$ cat src/rtl/dot_fp_pkg.sv
// dot_fp_pkg: shared accumulator FSM states and scale-range helpers.
package dot_fp_pkg;
  typedef enum logic {ACC, OUT} acc_state_t;
  localparam int scale_width_d = 8;
  function automatic int scale_max(int w);
    return 2 ** (w - 1) - 1;
  endfunction
  function automatic int scale_min(int w);
    return -(2 ** (w - 1));
  endfunction
endpackage

$ cat src/rtl/dot_accum_fp_if.sv
// dot_accum_fp_if: beat input and result output handshakes of the accumulator.
interface dot_accum_fp_if #(
  parameter int dp_width = 19,
  parameter int scale_width = 8,
  parameter int acc_width = 24,
  parameter int cnt_width = 8
);
  logic i_valid, o_ready, i_last, o_valid, i_ready, o_ovf;
  logic signed [dp_width-1:0] i_dp;
  logic signed [scale_width-1:0] i_scale, o_scale;
  logic signed [acc_width-1:0] o_acc;
  logic [cnt_width-1:0] o_count;
  modport slave (
    input i_valid, i_dp, i_scale, i_last, i_ready,
    output o_ready, o_valid, o_acc, o_scale, o_count, o_ovf
  );
  modport master (
    output i_valid, i_dp, i_scale, i_last, i_ready,
    input o_ready, o_valid, o_acc, o_scale, o_count, o_ovf
  );
endinterface

$ cat src/rtl/dot_accum_fp_align_add.sv
// acc_align_add: aligns a scaled operand to the running sum, adds, and renormalises on overflow.
module acc_align_add import dot_fp_pkg::*; #(
  parameter int dp_width = 19,
  parameter int scale_width = 8,
  parameter int acc_width = 24
) (
  input  logic signed [acc_width-1:0]   acc,
  input  logic signed [scale_width-1:0] scale,
  input  logic signed [dp_width-1:0]    operand,
  input  logic signed [scale_width-1:0] op_scale,
  input  logic                          empty,
  output logic signed [acc_width-1:0]   sum,
  output logic signed [scale_width-1:0] sum_scale,
  output logic                          sat
);
  localparam logic signed [scale_width-1:0] s_max = scale_width'(scale_max(scale_width));
  logic signed [acc_width-1:0] opnd, a, b;
  logic signed [scale_width:0] d;
  logic [scale_width:0] sh;
  logic signed [scale_width-1:0] rs;
  logic signed [acc_width:0] s;
  logic up, keep_op, norm;
  always_comb begin
    opnd = acc_width'(operand);
    d = (scale_width+1)'(op_scale) - (scale_width+1)'(scale);
    up = !d[scale_width] && d != '0;
    sh = up ? d : -d;
    keep_op = empty || acc == '0 || up;
    a = (empty || acc == '0) ? '0 : up ? acc >>> sh : acc;
    b = keep_op ? opnd : opnd >>> sh;
    rs = keep_op ? op_scale : scale;
    s = (acc_width+1)'(a) + (acc_width+1)'(b);
    norm = s[acc_width] ^ s[acc_width-1];
    sat = norm && rs == s_max;
    sum = norm ? s[acc_width:1] : s[acc_width-1:0];
    sum_scale = (norm && !sat) ? rs + scale_width'(1) : rs;
  end
endmodule

$ cat src/rtl/dot_accum_fp.sv
// dot_accum_fp: accumulates (dot product, scale) beats of a vector into one normalised
// (value, scale) result and holds it under a valid/ready handshake.
module dot_accum_fp import dot_fp_pkg::*; #(
  parameter int dp_width = 19,
  parameter int scale_width = scale_width_d,
  parameter int acc_width = 24,
  parameter int cnt_width = 8
) (
  input logic i_clk,
  input logic i_rst_n,
  dot_accum_fp_if.slave bus
);
  acc_state_t state;
  logic signed [acc_width-1:0] acc, sum;
  logic signed [scale_width-1:0] scale, sum_scale;
  logic [cnt_width-1:0] cnt, cnt_n;
  logic ovf, empty, sat;
  assign cnt_n = empty ? cnt_width'(1) : &cnt ? cnt : cnt + cnt_width'(1);
  acc_align_add #(.dp_width(dp_width), .scale_width(scale_width), .acc_width(acc_width)) u_add (
    .acc(acc), .scale(scale), .operand(bus.i_dp), .op_scale(bus.i_scale), .empty(empty),
    .sum(sum), .sum_scale(sum_scale), .sat(sat)
  );
  always_ff @(posedge i_clk or negedge i_rst_n)
    if (!i_rst_n) begin
      state <= ACC;
      acc <= '0;
      scale <= '0;
      cnt <= '0;
      ovf <= 1'b0;
      empty <= 1'b1;
      bus.o_ready <= 1'b1;
      bus.o_valid <= 1'b0;
      bus.o_acc <= '0;
      bus.o_scale <= '0;
      bus.o_count <= '0;
      bus.o_ovf <= 1'b0;
    end else if (state == ACC) begin
      if (bus.i_valid) begin
        acc <= sum;
        scale <= sum_scale;
        cnt <= cnt_n;
        ovf <= ovf | sat;
        empty <= 1'b0;
        if (bus.i_last) begin
          state <= OUT;
          bus.o_ready <= 1'b0;
          bus.o_valid <= 1'b1;
          bus.o_acc <= sum;
          bus.o_scale <= sum_scale;
          bus.o_count <= cnt_n;
          bus.o_ovf <= ovf | sat;
        end
      end
    end else if (bus.i_ready) begin
      state <= ACC;
      acc <= '0;
      ovf <= 1'b0;
      empty <= 1'b1;
      bus.o_ready <= 1'b1;
      bus.o_valid <= 1'b0;
      bus.o_ovf <= 1'b0;
    end
endmodule
$ cat src/flat_wrapper.sv
// flat-port wrapper written by rule: the top's interface ports become plain ports
module dot_accum_fp_flat import dot_fp_pkg::*;
#(
  parameter int dp_width = 19,
  parameter int scale_width = scale_width_d,
  parameter int acc_width = 24,
  parameter int cnt_width = 8
)
  (i_clk, i_rst_n, bus_i_valid, bus_i_dp, bus_i_scale, bus_i_last, bus_i_ready, bus_o_ready, bus_o_valid, bus_o_acc, bus_o_scale, bus_o_count, bus_o_ovf);
  dot_accum_fp_if #(.dp_width(dp_width), .scale_width(scale_width), .acc_width(acc_width), .cnt_width(cnt_width)) bus_i ();
  input logic i_clk;
  input logic i_rst_n;
  input wire logic [$bits(bus_i.i_valid)-1:0] bus_i_valid;
  input wire logic [$bits(bus_i.i_dp)-1:0] bus_i_dp;
  input wire logic [$bits(bus_i.i_scale)-1:0] bus_i_scale;
  input wire logic [$bits(bus_i.i_last)-1:0] bus_i_last;
  input wire logic [$bits(bus_i.i_ready)-1:0] bus_i_ready;
  output wire logic [$bits(bus_i.o_ready)-1:0] bus_o_ready;
  output wire logic [$bits(bus_i.o_valid)-1:0] bus_o_valid;
  output wire logic [$bits(bus_i.o_acc)-1:0] bus_o_acc;
  output wire logic [$bits(bus_i.o_scale)-1:0] bus_o_scale;
  output wire logic [$bits(bus_i.o_count)-1:0] bus_o_count;
  output wire logic [$bits(bus_i.o_ovf)-1:0] bus_o_ovf;
  assign bus_i.i_valid = bus_i_valid;
  assign bus_i.i_dp = bus_i_dp;
  assign bus_i.i_scale = bus_i_scale;
  assign bus_i.i_last = bus_i_last;
  assign bus_i.i_ready = bus_i_ready;
  assign bus_o_ready = bus_i.o_ready;
  assign bus_o_valid = bus_i.o_valid;
  assign bus_o_acc = bus_i.o_acc;
  assign bus_o_scale = bus_i.o_scale;
  assign bus_o_count = bus_i.o_count;
  assign bus_o_ovf = bus_i.o_ovf;
  dot_accum_fp #(.dp_width(dp_width), .scale_width(scale_width), .acc_width(acc_width), .cnt_width(cnt_width)) u_core (.i_clk(i_clk), .i_rst_n(i_rst_n), .bus(bus_i));
endmodule
$ cat config.mk
export PLATFORM = asap7
export DESIGN_NAME = dot_accum_fp_flat
export DESIGN_NICKNAME = d
export VERILOG_FILES = /design/src/rtl/dot_fp_pkg.sv /design/src/rtl/dot_accum_fp_if.sv /design/src/rtl/dot_accum_fp_align_add.sv /design/src/rtl/dot_accum_fp.sv /design/src/flat_wrapper.sv
export SDC_FILE = /design/constraint.sdc
export NUM_CORES = 1
export LEC_CHECK = 0
export ABC_AREA = 1
export BUFFER_PORTS_ARGS = -buffer_cell BUFx2_ASAP7_75t_R
export CAP_MARGIN = 5
export CORE_MARGIN = 3
export CORE_UTILIZATION = 40
export CORNER = TC
export DETAILED_ROUTE_END_ITERATION = 8
export MAX_ROUTING_LAYER = M5
export PLACE_DENSITY_LB_ADDON = 0.05
export SYNTH_ARGS = -nofsm -noshare
export SYNTH_HDL_FRONTEND = slang
export SYNTH_SLANG_ARGS = --single-unit
$ cat constraint.sdc
# times in ps, capacitances in fF
create_clock -name i_clk -period 1450 [get_ports i_clk]
set_input_delay 72.5 -clock i_clk [delete_from_list [all_inputs] [get_ports i_clk]]
set_output_delay 72.5 -clock i_clk [all_outputs]
set_load 10 [all_outputs]
==> reports/metrics.cfg, run 1 <==
[critical_path]
path_buf_inv = 3
critPathRequiredTime_ps = 1500
cpMaxStageDelayCell = NOR2x1
critPathMostFrequentCell = NOR2x1
cp_top_family = simple AND/OR/NAND/NOR gates
cp-startpoint = u_core.scale[1]
path_max_fanout = 20
criticalPathCategory = register to register
cp-start-kind = register
arrival_ps = 1360
regToRegStartpoint = u_core.scale[1]
crit_path_end_kind = register
slowest_delay_ps = 100

[clock_tree]
cts.hold.buffers_added = 0
clk_pin_slew_ps = 31
cts_resized = 0
clockBufferDepth = 2
post_cts.repair.setup_buffers = 0
cts_buffers = 9
htreeDepth = 3
cts_tree = done
cts_root_buf = BUFx4
clk_latency_ps = 70
numClockSinks = 86

[drt]
wirelength_mm = 4.19
drc_errors = 0
dr_wl_m3_mm = 2.10
dr_wl_m4_microns = 270
via_per_inst = 7.22
drt-m2-wl_mm = 1.75
initialDrtViolationCount = 222
first_pass_iters = 4
antenna_left = 0
vias = 11912
wl_per_cell_microns = 2.54

[floorplanning]
die_x_microns = 25.8
initial_utilization = 0.408
io_pins = 75
core_sq_um = 383
die_area_sq_um = 664
die_h_microns = 25.8
rows = 72

[synth]
mappedNetlistArea_sq_um = 156
synth_cell_type_count = 46
ys_seq_elements = 86
synth_flop_cell = DFFASRHQNx1
yosysWarnings = 1
postSynth.asyncResetShare = 1.00
synth.avg_cell_area_sq_um = 0.113
synth_cells = 1386
seq_area_frac_synth = 0.209

[timing]
fmax_mhz = 763
rsz0062_at_grt = no
final_max_slew_viol_count = 0
hold_violations = 0
setup_violations = 0
relSlewSlack = 0.262
finalCritPeriodShare = 0.903
finalClockSkew_ps = 6.28
fin_tns_setup_ps = 0
worstMarginPinSlew_ps = 236
min_period_ps = 1310

[flow_run]
maxCapViolations = 0

[placement]
place_congestion = 0.660
portBuffers = 74
place_hpwl_mm = 3.39

[run_status]
outcome = complete, no violations

[global_route]
grtUsageTotal = 0.0963
first_global_vias = 10668
overflow = 0
grt_max_degree = 51
grt_pass1_wl_mm = 6.28

[worst_hold_path]
hold_path_class = primary input to async pin

[cells_and_area]
layout.nets = 1537
areaGrowthSynthToFinish_pct = 7.09
diodes = 0
drive_gt1_frac = 0.181

Yosys cell counts (7+ instances only):
cell type | n | area, sq um
INVx1 | 199 | 8.70
NOR2x1 | 173 | 15.1
OAI21x1 | 157 | 18.3
AOI21x1 | 155 | 18.1
NAND2x1 | 147 | 12.9
AO21x1 | 114 | 9.97
DFFASRHQNx1 | 86 | 32.6
AND2x2 | 56 | 4.90
BUFx2 | 50 | 3.65
XOR2x2 | 41 | 6.58
OA21x2 | 27 | 2.76
AND3x1 | 24 | 2.10
OAI22x1 | 22 | 3.21
OR3x1 | 14 | 1.22
NAND3x1 | 13 | 2.08
XNOR2x2 | 13 | 2.08
AO32x1 | 9 | 1.05
BUFx3 | 7 | 0.612
INVx2 | 7 | 0.408
NOR3x1 | 7 | 1.12
routing by layer:
layer,vias to the layer above,GRT usage,part of all wire
M3,440,0.154,0.50
M2,6759,0.172,0.42
M6,0,-,0
M5,0,0.0110,0.018
M7,-,-,0
M4,58,0.0184,0.064
M1,4655,-,-
sequential cells by signal, indices dropped and copies added, names as in the netlist:
register / count
u_core.cnt: 8
u_core.bus.o_acc: 24
u_core.bus.o_ready: 1
u_core.state: 1
u_core.bus.o_ovf: 1
u_core.bus.o_valid: 1
u_core.scale: 8
u_core.ovf: 1
u_core.acc: 24
u_core.bus.o_count: 8
u_core.empty: 1
u_core.bus.o_scale: 8
placed cells by master, fill, tap and decap left out, types with 3 or more instances in the layout:
cell         count
OR3x1           14
NOR2x1         173
AO32x1           9
DFFASRHQNx1     86
AO22x1           6
OR2x2            3
AOI22x1          3
XNOR2x2         13
AND4x1           3
AO21x1         114
NAND2x1        147
XOR2x2          41
INVx1          196
AOI211x1         3
OAI22x1         22
AND5x1           3
BUFx2           73
AOI21x1        155
OAI21x1        157
NOR2x2           6
AND2x2          56
NAND2x2          4
XOR2x1           3
NOR3x1           7
TIEHIx1         86
BUFx3           12
OA21x2          27
BUFx4            9
AND3x1          24
NAND3x1         13
FAx1             4
INVx2           10
through the flow:
step | instance area, sq um | utilization | hold slack (ps) | worst slack (ps) | instances
after CTS | 167 | 0.437 | 5.53 | 144 | 1650
final | 167 | 0.437 | 9.73 | 140 | 1650
after floorplan | 160 | - | 45.8 | 374 | 1471
after detailed placement | 165 | 0.431 | 57.3 | 144 | 1634
after global routing | 167 | 0.437 | 3.08 | 79.0 | 1650
after global placement | 165 | 0.431 | 56.8 | 162 | 1634
logic make-up (layout without fill, tap and decap cells):
| family | after synthesis | count (layout) | share of synthesized area |
|---|---|---|---|
| AO/OA/AOI/OAI | 502 | 502 | 0.357 |
| XOR/XNOR | 59 | 59 | 0.0610 |
| adder cells (fa/ha/maj) | 6 | 6 | 0.00690 |
| buffers and inverters | 275 | 310 | 0.0954 |
| flip-flops | 86 | 86 | 0.209 |
| other | 1 | 86 | 0.000280 |
| AND/OR/NAND/NOR | 457 | 457 | 0.271 |
worst paths after layout:
kind                       slack [ps]  cells past startpoint                   end
max                               140                     35       u_core.scale[6]
min                                10                      1  u_core.bus.o_acc[12]
max reg2reg                       140                     35       u_core.scale[6]
min reg2reg                        55                      1  u_core.bus.o_acc[10]
max in group asynchronous        1259                      2          u_core.empty
min in group i_clk                 10                      2          u_core.state
worst reg2reg max path, delay by kind of cell, from the launching register on:
kind | cells | stage delay (ps)
simple gates | 14 | 529
buf+inv | 3 | 60
fa+ha+maj | 2 | 144
xor+xnor | 2 | 118
compound gates | 14 | 342
flops | 1 | 97
area by class of cell:
cell class / count / area [sq um]
multi-input combinational: 1024 / 109
tie: 86 / 3.76
tap: 144 / 4.20
clock buffer: 11 / 1.33
clock inverter: 5 / 0.991
inverter: 209 / 9.39
fill: 2142 / 216
timing repair buffer: 85 / 6.37
sequential: 86 / 32.6
Power of run 1 is not shown: default switching activity piles up to over one toggle a cycle in this logic, so the estimate is an artifact.
==> run 2: changes to the inputs <==
clock period = 1320 ps   (was 1450 ps; I/O delays follow)
==> run 2 against run 1 <==
Flip-flop and latch count is the same. Critical path depth shrank 3. Via count grew 0.68%. Die area is the same. Sequential share of layout area shrank 0.062 points. Highest routed layer unchanged.
==> reports/metrics.cfg, run 2 (synthesis results as in run 1) <==
[run_status]
outcome = complete, no violations

[cells_and_area]
drive_gt1_frac = 0.184  ; +0.00379
areaGrowthSynthToFinish_pct = 7.43
final_cell_mix = INVx1 (196), NOR2x1 (173), OAI21x1 (157)
final_common_cell = INVx1
layout.nets = 1544  ; +0.46%
nFillCells = 2221  ; +3.7%
diodes = 0  ; unchanged
largestRegisters = u_core.acc (24), u_core.bus.o_acc (24)

[floorplanning]
initial_utilization = 0.408  ; unchanged
die_h_microns = 25.8  ; unchanged
io_pins = 75  ; unchanged
rows = 72  ; unchanged
die_area_sq_um = 664  ; unchanged
core_sq_um = 383  ; unchanged
die_x_microns = 25.8  ; unchanged

[timing]
min_period_ps = 1215  ; -95.3 ps
rsz0062_at_grt = no
finalWorstSetupSlack_ps = 105  ; -34.7 ps
worstMarginPinSlew_ps = 221  ; -15.7 ps
finalClockSkew_ps = 7.03  ; +0.754 ps
final_max_slew_viol_count = 0  ; unchanged
finalCritPeriodShare = 0.920  ; +0.0168
relSlewSlack = 0.311  ; +0.0491
fin_tns_setup_ps = 0  ; unchanged
hold_violations = 0  ; unchanged
setup_violations = 0  ; unchanged
fmax_mhz = 823  ; +7.8%

[clock_tree]
clk_latency_ps = 70  ; about the same
cts_buffers = 9  ; unchanged
numClockSinks = 86  ; unchanged
htreeDepth = 3  ; unchanged
cts_resized = 0  ; unchanged
cts_root_buf = BUFx4
cts_tree = done
clockBufferDepth = 2  ; unchanged
post_cts.repair.setup_buffers = 0  ; unchanged
clk_pin_slew_ps = 31  ; about the same
cts.hold.buffers_added = 1  ; +1

[flow_run]
maxCapViolations = 0  ; unchanged

[critical_path]
cpMaxStageDelayCell = DFFASRHQNx1
reg2reg_to = u_core.bus.o_scale[6]
criticalPathCategory = register to register
regToRegStartpoint = u_core.scale[1]
crit_path_end_kind = register
critPathMostFrequentCell = OAI21x1
cp-start-kind = register
path_max_fanout = 27  ; +35%
r2r_slack_ps = 105  ; -35 ps
slowest_delay_ps = 97  ; -3 ps
critPathRequiredTime_ps = 1369  ; -132 ps
r2r_cells = 32  ; -8.6%
arrival_ps = 1263  ; -97 ps

[placement]
place_congestion = 0.650  ; -1.5%
place_ws_ps = 114  ; -30.0 ps
portBuffers = 74  ; unchanged
place_hpwl_mm = 3.42  ; +0.95%

[global_route]
first_global_vias = 10630  ; -0.36%
overflow = 0  ; unchanged
grt_max_degree = 53  ; +3.9%
grt_pass1_wl_mm = 6.23  ; -0.81%
grtUsageTotal = 0.0954  ; -0.000905

[drt]
wirelength_mm = 4.16  ; -0.83%
vias = 11993  ; +0.68%
antenna_left = 0  ; unchanged
initialDrtViolationCount = 197  ; -11%
wl_per_cell_microns = 2.51  ; -1.3%
drc_errors = 0  ; unchanged
via_per_inst = 7.24  ; +0.25%
first_pass_iters = 4  ; unchanged

[worst_hold_path]
hold_path_class = primary input to async pin

run 2: how the worst max path moves through the flow:
stage	slack, ps	endpoint	cells past startpoint	startpoint
finish	105	u_core.bus.o_scale[6]	32	u_core.scale[1]
global route	57	u_core.bus.o_scale[6]	32	u_core.scale[1]
CTS	110	u_core.bus.o_scale[6]	32	u_core.scale[1]
detailed placement	114	u_core.scale[6]	32	u_core.scale[1]
global placement	123	u_core.scale[6]	32	u_core.scale[1]
floorplan	244	u_core.bus.o_scale[6]	39	u_core.scale[1]
run 2: metal layers:
metal	part of all wire	global-route usage	wire, microns	up-vias
M1	-	-	-	4669
M2	0.41	0.168	1680	6742
M3	0.50	0.153	2070	514
M4	0.073	0.0203	305	68
M5	0.023	0.0123	96	0
M6	0	-	0	0
M7	0	-	0	-
run 2: layout make-up:
type | instances | area [sq um] | area share
clock buffer | 10 | 1.09 | 0.00651
clock inverter | 6 | 1.06 | 0.00634
inverter | 209 | 9.39 | 0.0559
multi-input combinational | 1024 | 109 | 0.648
sequential | 86 | 32.6 | 0.194
tap | 144 | 4.20 | 0.0250
tie | 86 | 3.76 | 0.0224
timing repair buffer | 92 | 7.07 | 0.0421
run 2: critical path: cells and delay by family (launching register included):
kind / cells / cell delay, ps
AND/OR/NAND/NOR: 12 / 365
adder cells (fa/ha/maj): 2 / 142
flip-flops: 1 / 97
XOR/XNOR: 3 / 169
AO/OA/AOI/OAI: 13 / 332
buffers and inverters: 2 / 71
run 2: per-stage QoR:
stage	hold slack, ps	instance area, sq um	util	cells
2_1_floorplan	39.3	160	-	1471
3_3_place_gp	57.0	166	0.432	1639
3_5_place_dp	57.3	166	0.432	1639
4_1_cts	1.41	168	0.438	1656
5_1_grt	11.0	168	0.438	1657
6_report	14.7	168	0.438	1657
Power of run 2 is left out for the same reason.
